`config.mk`:
```
export PLATFORM = ihp-sg13g2
export DESIGN_NAME = regfile_wb_arbiter
export DESIGN_NICKNAME = d
export VERILOG_FILES = /design/src/rtl/regfile_wb_arbiter.sv
export SDC_FILE = /design/constraint.sdc
export NUM_CORES = 1
export LEC_CHECK = 0
export ABC_AREA = 0
export BUFFER_PORTS_ARGS = -buffer_cell sg13g2_buf_2
export CAP_MARGIN = 10
export CORE_MARGIN = 24
export CORE_UTILIZATION = 36
export CTS_CLUSTER_DIAMETER = 200
export DETAILED_ROUTE_END_ITERATION = 7
export GPL_TIMING_DRIVEN = 0
export PLACE_DENSITY = 0.53
export SYNTH_ARGS = -nofsm -noshare
export SYNTH_HDL_FRONTEND = slang
export SYNTH_SLANG_ARGS = --single-unit
```
`constraint.sdc`:
```
create_clock -name clk -period 1.6 [get_ports clk]
set_input_delay 0.08 -clock clk [delete_from_list [all_inputs] [get_ports clk]]
set_output_delay 0.08 -clock clk [all_outputs]
set_load 0.01 [all_outputs]
```
`src/rtl/regfile_wb_arbiter.sv`:
```
// Writeback arbiter: merges ALU results and buffered load responses onto the
// register-file write port. Optional WB_PERF_CNT_EN adds stall/load counters.
module regfile_wb_arbiter #(
    parameter int DATA_W        = 32,
    parameter int REG_ADDR_W    = 5,
    parameter int LD_FIFO_DEPTH = 2
) (
    input  logic                  clk,
    input  logic                  reset,
    input  logic                  alu_valid_pi,
    output logic                  alu_ready_po,
    input  logic [REG_ADDR_W-1:0] alu_rd_pi,
    input  logic [DATA_W-1:0]     alu_data_pi,
    input  logic                  ld_issue_pi,
    input  logic [REG_ADDR_W-1:0] ld_issue_rd_pi,
    input  logic                  ld_valid_pi,
    output logic                  ld_ready_po,
    input  logic [REG_ADDR_W-1:0] ld_rd_pi,
    input  logic [DATA_W-1:0]     ld_data_pi,
    input  logic [REG_ADDR_W-1:0] query1_pi,
    input  logic [REG_ADDR_W-1:0] query2_pi,
    output logic                  busy1_po,
    output logic                  busy2_po,
    output logic                  we_po,
    output logic [REG_ADDR_W-1:0] destReg_po,
    output logic [DATA_W-1:0]     writeData_po
`ifdef WB_PERF_CNT_EN
    ,
    output logic [31:0]           alu_stall_cnt_po,
    output logic [31:0]           ld_wr_cnt_po
`endif
);

    localparam int PTR_W = (LD_FIFO_DEPTH > 1) ? $clog2(LD_FIFO_DEPTH) : 1;
    localparam int CNT_W = PTR_W + 1;
    localparam int NREG  = 1 << REG_ADDR_W;
    localparam logic [CNT_W-1:0] DEPTH_C = CNT_W'(LD_FIFO_DEPTH);

    logic [REG_ADDR_W-1:0] fifo_rd_q   [LD_FIFO_DEPTH];
    logic [DATA_W-1:0]     fifo_data_q [LD_FIFO_DEPTH];

    logic [PTR_W-1:0]      wr_ptr_q, wr_ptr_d;
    logic [PTR_W-1:0]      rd_ptr_q, rd_ptr_d;
    logic [CNT_W-1:0]      count_q, count_d;
    logic [NREG-1:0]       sb_q, sb_d;
    logic                  we_q, we_d;
    logic [REG_ADDR_W-1:0] dest_q, dest_d;
    logic [DATA_W-1:0]     data_q, data_d;

    logic                  full;
    logic                  empty;
    logic                  sel_fifo;
    logic                  sel_alu;
    logic                  push;
    logic                  pop;
    logic [REG_ADDR_W-1:0] head_rd;
    logic [DATA_W-1:0]     head_data;
    logic [REG_ADDR_W-1:0] wr_rd;
    logic [DATA_W-1:0]     wr_data;

    // Arbitration: a full FIFO drains first, otherwise ALU beats buffered loads.
    always_comb begin
        full      = (count_q == DEPTH_C);
        empty     = (count_q == '0);
        head_rd   = fifo_rd_q[rd_ptr_q];
        head_data = fifo_data_q[rd_ptr_q];
        sel_fifo  = full || (!alu_valid_pi && !empty);
        sel_alu   = !full && alu_valid_pi;
        push      = ld_valid_pi && !full;
        pop       = sel_fifo;
        wr_rd     = sel_fifo ? head_rd : alu_rd_pi;
        wr_data   = sel_fifo ? head_data : alu_data_pi;
    end

    assign alu_ready_po = !full;
    assign ld_ready_po  = !full;

    // FIFO pointer/count and registered-write next state.
    always_comb begin
        wr_ptr_d = wr_ptr_q;
        rd_ptr_d = rd_ptr_q;
        count_d  = count_q;
        if (push) begin
            wr_ptr_d = wr_ptr_q + PTR_W'(1);
        end
        if (pop) begin
            rd_ptr_d = rd_ptr_q + PTR_W'(1);
        end
        unique case ({push, pop})
            2'b10:   count_d = count_q + CNT_W'(1);
            2'b01:   count_d = count_q - CNT_W'(1);
            default: count_d = count_q;
        endcase
        // rd==0 completes the handshake but never reaches the register file.
        we_d   = (sel_alu || sel_fifo) && (wr_rd != '0);
        dest_d = we_d ? wr_rd : dest_q;
        data_d = we_d ? wr_data : data_q;
    end

    // Pending-load scoreboard: clear on pop, then set on issue so set wins.
    always_comb begin
        sb_d = sb_q;
        if (pop) begin
            sb_d[head_rd] = 1'b0;
        end
        if (ld_issue_pi) begin
            sb_d[ld_issue_rd_pi] = 1'b1;
        end
        sb_d[0] = 1'b0;
    end

    assign busy1_po = sb_q[query1_pi];
    assign busy2_po = sb_q[query2_pi];

    // Control state with synchronous reset; buffered loads are discarded.
    always_ff @(posedge clk) begin
        if (reset) begin
            wr_ptr_q <= '0;
            rd_ptr_q <= '0;
            count_q  <= '0;
            sb_q     <= '0;
            we_q     <= 1'b0;
            dest_q   <= '0;
            data_q   <= '0;
        end else begin
            wr_ptr_q <= wr_ptr_d;
            rd_ptr_q <= rd_ptr_d;
            count_q  <= count_d;
            sb_q     <= sb_d;
            we_q     <= we_d;
            dest_q   <= dest_d;
            data_q   <= data_d;
        end
    end

    // FIFO storage needs no reset; validity is tracked by the count.
    always_ff @(posedge clk) begin
        if (push) begin
            fifo_rd_q[wr_ptr_q]   <= ld_rd_pi;
            fifo_data_q[wr_ptr_q] <= ld_data_pi;
        end
    end

    assign we_po        = we_q;
    assign destReg_po   = dest_q;
    assign writeData_po = data_q;

`ifdef WB_PERF_CNT_EN
    logic [31:0] stall_cnt_q, stall_cnt_d;
    logic [31:0] ldwr_cnt_q, ldwr_cnt_d;

    // Perf counters: ALU stall cycles and load pops, wrapping naturally.
    always_comb begin
        stall_cnt_d = stall_cnt_q;
        ldwr_cnt_d  = ldwr_cnt_q;
        if (alu_valid_pi && full) begin
            stall_cnt_d = stall_cnt_q + 32'd1;
        end
        if (pop) begin
            ldwr_cnt_d = ldwr_cnt_q + 32'd1;
        end
    end

    // Counter registers.
    always_ff @(posedge clk) begin
        if (reset) begin
            stall_cnt_q <= '0;
            ldwr_cnt_q  <= '0;
        end else begin
            stall_cnt_q <= stall_cnt_d;
            ldwr_cnt_q  <= ldwr_cnt_d;
        end
    end

    assign alu_stall_cnt_po = stall_cnt_q;
    assign ld_wr_cnt_po     = ldwr_cnt_q;
`endif

endmodule

```
==> results of run 1 <==
==> Yosys cell counts <==
cell      number
nor2b_2        1
nor2b_1        6
nand2_1       83
xnor2_1        3
nand2b_1      36
tiehi          1
nand2_2        1
xor2_1         1
or4_1          1
nor2_1        22
buf_16         1
nor3_1        14
dfrbpq_1     148
a22oi_1        3
and2_1         3
a21o_1         1
a221oi_1       5
or3_1          1
a21oi_1       74
mux4_1        14
nor4_1         3
buf_2         12
nand3_1        4
inv_1         11
mux2_2         1
and3_1         6
mux2_1       144
or2_1          2
buf_1         26
buf_8          7
o21ai_1       44
buf_4          4
nand3b_1       4
==> cell type report <==
type                    instances  area (um^2)
plain buffers                  50        587.9
clock buffers                  49         1504
clock inverters                12        65.32
fillers                      2166        18400
inverters                      11        59.88
multi-input cells             477         6013
flip-flops and latches        148         7252
tie cells                     148         1074
repair buffers                240         2796
==> kinds of logic (layout without fill, tap and decap cells) <==
logic type / Yosys count / after routing
buffers and inverters: 61 / 362
XOR/XNOR: 4 / 4
other: 1 / 148
flip-flops: 148 / 148
AO/OA/AOI/OAI: 127 / 127
multiplexers: 159 / 159
AND/OR/NAND/NOR: 187 / 187
==> flip-flops by register name, summed over array words and instances (netlist names), named ones only <==
signal and cells:
sb_q 31, count_q 2, fifo_data_q 64, destReg_po 5
rd_ptr_q 1, we_po 1, fifo_rd_q 10, wr_ptr_q 1
writeData_po 32
==> worst reg2reg max path, stage delays in order (launching register included) <==
cell,delay (ps)
dfrbpq_2,210
mux2_2,190
or4_1,200
buf_8,100
a221oi_1,190
buf_8,160
buf_8,90
buf_4,110
nand2_1,70
a21oi_2,70
==> repair_timing <==
action | CTS | global route
hold buffers | 71 | 0
hold endpoints to repair | 117 | 0
pin swaps | 1 | 1
endpoints found under the setup margin | 95 | 101
setup buffers | 2 | 4
gates resized for setup | 29 | 28
==> path summary, 6_finish.rpt <==
check | from | slack (ps) | endpoint | cells after the start
worst min register to register | writeData_po[11] | 290 | writeData_po[11] | 2
worst max register to register | register | 70 | writeData_po[18] | 9
worst max-delay path | register | 70 | writeData_po[18] | 9
worst min-delay path | alu_data_pi[3] | 20 | writeData_po[3] | 4
==> power by group through the flow <==
stage	clock [mW]	combinational [mW]	sequential [mW]
floorplan	0	1.12	5.96
global placement	0	1.56	6.00
detailed placement	0	1.62	6.01
CTS	4.36	1.77	5.98
global route	4.52	1.98	6.03
finish	4.30	1.80	5.97
==> metal layers <==
| metal | track usage, % | vias up | wire (um) |
|---|---|---|---|
| Metal1 | - | 3296 | - |
| Metal2 | 17.95 | 2658 | 17580 |
| Metal3 | 11.85 | 49 | 14230 |
| Metal4 | 0 | 0 | 341 |
| Metal5 | 0 | - | 0 |
==> run summary, run 1 <==
Yosys top cell by area: dfrbpq_1
core area: 0.03775 mm^2
Via density: 5.289
Final Hold Viols: 0
critical path data arrival time: 1770 ps
CTS Root Buffer Type: buf_8
Pwr Total: 12.07 mW
fin. max-slew vios: 0
period utilization: 95.57%
die width: 244.2 um
Worst Skew: 5.834 ps
Power Density: 623.8 mW/mm^2
Synth top area share: 52.32%
Clock Latency Late Sink: 370 ps
Buf+Inv Stages, Crit Path: 4
largest net degree at the start of global routing: 17
Crit. End Element: register
critical path, cell by cell: mux2_2 > or4_1 > buf_8 > a221oi_1 > buf_8 > buf_8 > buf_4 > nand2_1 > a21oi_2
detailed placement HPWL: 24820 um
final setup margin: 70.95 ps
CTS H-tree lvls: 5
nets: 1219
fmax: 654.0 MHz
CP most frequent cell: buf_8
final wirelength: 32150 um
pre-CTS setup slack: -330.2 ps
DRT iter0 DRCs: 251
number of global-route vias before repair: 6665
dpl cells: 997
Slew headroom: 80.97%
Clk pwr share: 35.6%
max cap viols: 0
gr ovfl total: 0
max-fanout violation count: 1
Crit Path Max Fanout: 8
Area after DPL: 0.01634 mm^2
Finished Layout Cells: 1135
simple-gate share of the synthesized area: 11.27%
sw frac: 18.81%
CP required: 1840 ps
XOR/XNOR Fraction of Synth Area: 0.4190%
# Taps: 0
Post-DRT Antenna Nets: 0
Vias: 6003
main combinational cell family by area after synthesis: multiplexers
failing checks: fanout limit
outcome: finished, violations left
Compound-Gate Fraction of Synth Area: 8.575%
first-pass GRT wire length: 48210 um
Die ar.: 0.05963 mm^2
overall routing resource usage: 7.295%
GP Congestion: 0.4996
final number of setup-violating endpoints: 0
commonest non-fill, non-tap cell in the layout: tiehi
synth warn: 1
Synth Cell Area: 0.01386 mm^2
synthesized flop and latch total: 148
Max VDD drop: 17780 uV
TNS Setup: 0 ps
design area: 0.01935 mm^2
Top Family by Delay on Critical Path: buffers and inverters
fin util: 51.26%
syn_area_per_cell: 20.17 um^2
Starting Density: 36.71%
register area share after synthesis: 52.32%
post-synthesis mux area share: 22.85%
CTS Buf Count: 49
fraction of layout cells with a size suffix above 1: 20.79%
Worst-Margin Slew: 477.1 ps
Comb pwr share: 14.9%
critical path's slowest cell: dfrbpq_2
net switching power: 2.271 mW
WL per Instance: 28.33 um
initial antenna violation count: 0
Worst Hold Class: primary input to register
PortBufs: 128
hold slack final: 19.76 ps
# rows: 51
Initial DRT Pass Iterations: 4
CTS tree: done
Die Ht: 244.2 um
Leak: 1284 nW
IO Pins: 136
RSZ-0062 raised after global routing: no
clk buf depth: 3
crit start category: register
P_int: 9.800 mW
Slowest Stage Delay on Critical Path: 210 ps
DRC Markers: 0
Yosys cell types: 33
ant diodes: 0
WS Path Type: register to register
Flop pwr share: 49.5%
gate count after technology mapping: 687
Reg clk slew, reported paths: 30 ps
P&R area growth vs syn: 39.64%
commonest cells after routing, fill and taps aside: tiehi, dfrbpq_1, buf_2
top cells by area, synth: dfrbpq_1, mux2_1, a21oi_1, nand2_1, mux4_1
clk sinks: 148
Tmin final: 1529 ps
(Power assumes the default switching activity.)
==> run 2: changes to the inputs <==
- clock period: 1.6 -> 1.53 ns (I/O delays scaled with it)
==> run 2 against run 1 <==
The run still ends with fanout limit unresolved. Clock-buffer cell count stayed put. Die area did not move. Design area increased by 0.83%. Sequential power rose by 4.5%. Power grew 5.0%. Global-route usage about the same. Cell count grew 0.44%. Via count increased by 0.15%. Clock skew is essentially flat. Largest power group unchanged. Non-clock buffer count up 5. Fmax increased by 3.8%. Largest cell class unchanged. Worst setup slack lost 14 ps. Critical path type unchanged.
==> run summary, run 2 (synthesized netlist as in run 1, its figures left out) <==
outcome: finished, violations left
failing checks: fanout limit
largest net degree at the start of global routing: 17 (unchanged)
Leak: 1279 nW (-0.39%)
initial antenna violation count: 0 (unchanged)
overall routing resource usage: 7.308% (+0.013 points)
Post-DRT Antenna Nets: 0 (unchanged)
DRC Markers: 0 (unchanged)
CTS H-tree lvls: 5 (unchanged)
P&R area growth vs syn: 40.81%
die width: 244.2 um (unchanged)
pre-CTS setup slack: -400.2 ps (-70.00 ps)
commonest non-fill, non-tap cell in the layout: tiehi
Starting Density: 36.71% (unchanged)
Die Ht: 244.2 um (unchanged)
Final Hold Viols: 0 (unchanged)
Crit. End Element: register
critical path data arrival time: 1710 ps (-60 ps)
critical path, cell by cell: mux2_2 > or4_1 > buf_8 > a221oi_1 > buf_8 > buf_8 > buf_8 > nand2_1 > a21oi_1
# rows: 51 (unchanged)
final setup margin: 56.99 ps (-13.96 ps)
fmax: 678.9 MHz (+3.8%)
final wirelength: 32280 um (+0.40%)
max FFs per register: 64 (unchanged)
GP Congestion: 0.4996 (unchanged)
first-pass GRT wire length: 48290 um (+0.16%)
Max VDD drop: 8701 uV (-51%)
sw frac: 18.85% (+0.037 points)
WS Path Type: register to register
Slew headroom: 81.39% (+0.41 points)
hold slack final: 21.08 ps (+1.321 ps)
TNS Setup: 0 ps (unchanged)
critical path's slowest cell: dfrbpq_2
Reg clk slew, reported paths: 30 ps (about the same)
CP required: 1770 ps (-70 ps)
PortBufs: 128 (unchanged)
Initial DRT Pass Iterations: 4 (unchanged)
Vias: 6012 (+0.15%)
final number of setup-violating endpoints: 0 (unchanged)
max cap viols: 0 (unchanged)
# Taps: 0 (unchanged)
Power Density: 649.7 mW/mm^2 (+4.1%)
fin util: 51.69% (+0.43 points)
number of global-route vias before repair: 6674 (+0.14%)
WL per Instance: 28.31 um (about the same)
CP most frequent cell: buf_8
Worst-Margin Slew: 466.7 ps (-10.34 ps)
max-fanout violation count: 1 (unchanged)
RSZ-0062 raised after global routing: yes
Die ar.: 0.05963 mm^2 (unchanged)
Flop pwr share: 49.3% (-0.2 points)
Via density: 5.274 (-0.29%)
P_int: 10.29 mW (+5.0%)
Crit Path Max Fanout: 8 (unchanged)
clk sinks: 148 (unchanged)
largest reg by FF count: fifo_data_q
net switching power: 2.390 mW (+5.2%)
crit start category: register
Worst Skew: 5.917 ps (+0.08213 ps)
fraction of layout cells with a size suffix above 1: 21.14% (+0.35 points)
detailed placement HPWL: 24820 um (unchanged)
Tmin final: 1473 ps (-56.04 ps)
nets: 1224 (+0.41%)
CTS Root Buffer Type: buf_8
core area: 0.03775 mm^2 (unchanged)
Clock Latency Late Sink: 370 ps (about the same)
gr ovfl total: 0 (unchanged)
clk buf depth: 3 (unchanged)
commonest cells after routing, fill and taps aside: tiehi, dfrbpq_1, buf_2
IO Pins: 136 (unchanged)
CTS Buf Count: 49 (unchanged)
fin. max-slew vios: 0 (unchanged)
Worst Hold Class: primary input to register
Comb pwr share: 15.3% (+0.4 points)
ant diodes: 0 (unchanged)
DRT iter0 DRCs: 265 (+5.6%)
period utilization: 96.28% (+0.71 points)
Slowest Stage Delay on Critical Path: 210 ps (about the same)
CTS tree: done
Clk pwr share: 35.5% (about the same)
[run 2: final cells by class]
type | instances | area [um^2]
flip-flops and latches | 148 | 7252
repair buffers | 245 | 2918
tie cells | 148 | 1074
fillers | 2150 | 18240
clock inverters | 12 | 65.32
clock buffers | 49 | 1504
inverters | 11 | 59.88
multi-input cells | 477 | 6029
plain buffers | 50 | 611.5
[run 2: metrics by stage]
stage | cells | area (um^2) | total power, mW
finish | 1140 | 19510 | 12.68
global route | 1140 | 19510 | 13.15
CTS | 1132 | 19270 | 12.69
detailed placement | 997 | 16340 | 7.981
global placement | 962 | 16090 | 7.916
floorplan | 834 | 14930 | 7.402
[run 2: repair_timing]
| action | CTS | global route |
|---|---|---|
| endpoints found under the hold margin | 119 | 0 |
| pin swaps | 1 | 2 |
| hold buffers | 72 | 0 |
| gates resized for setup | 43 | 28 |
| setup buffers | 2 | 8 |
| endpoints found under the setup margin | 107 | 100 |
[run 2: worst paths after layout]
kind	cells after the start	startpoint	to	slack (ps)
hold reg to reg	2	writeData_po[11]	writeData_po[11]	290
setup reg to reg	9	register	writeData_po[7]	60
setup / recovery	9	register	writeData_po[7]	60
hold / removal	4	alu_data_pi[0]	writeData_po[0]	20
[run 2: critical path: cells and delay by family, from the launching register on]
| family | cells | cell delay, ps |
|---|---|---|
| AO/OA/AOI/OAI | 2 | 240 |
| buffers and inverters | 4 | 430 |
| AND/OR/NAND/NOR | 2 | 270 |
| flip-flops | 1 | 210 |
| multiplexers | 1 | 190 |
[run 2: power groups by stage]
stage               Sequential, mW  Combinational (mW)  Clock (mW)
floorplan                     6.23                1.17           0
global placement              6.28                1.64           0
detailed placement            6.29                1.69           0
CTS                           6.25                1.88        4.56
global route                  6.30                2.12        4.73
finish                        6.24                1.94        4.50
[run 2: per-layer routing]
layer   wire length, um  up-vias  global-route usage, %  share of wire (%)
Metal5                0        -                      0                  0
Metal4              356        0                      0                1.1
Metal3            14220       44                  11.85                 44
Metal2            17700     2654                  18.01                 55
Metal1                -     3314                      -                  -
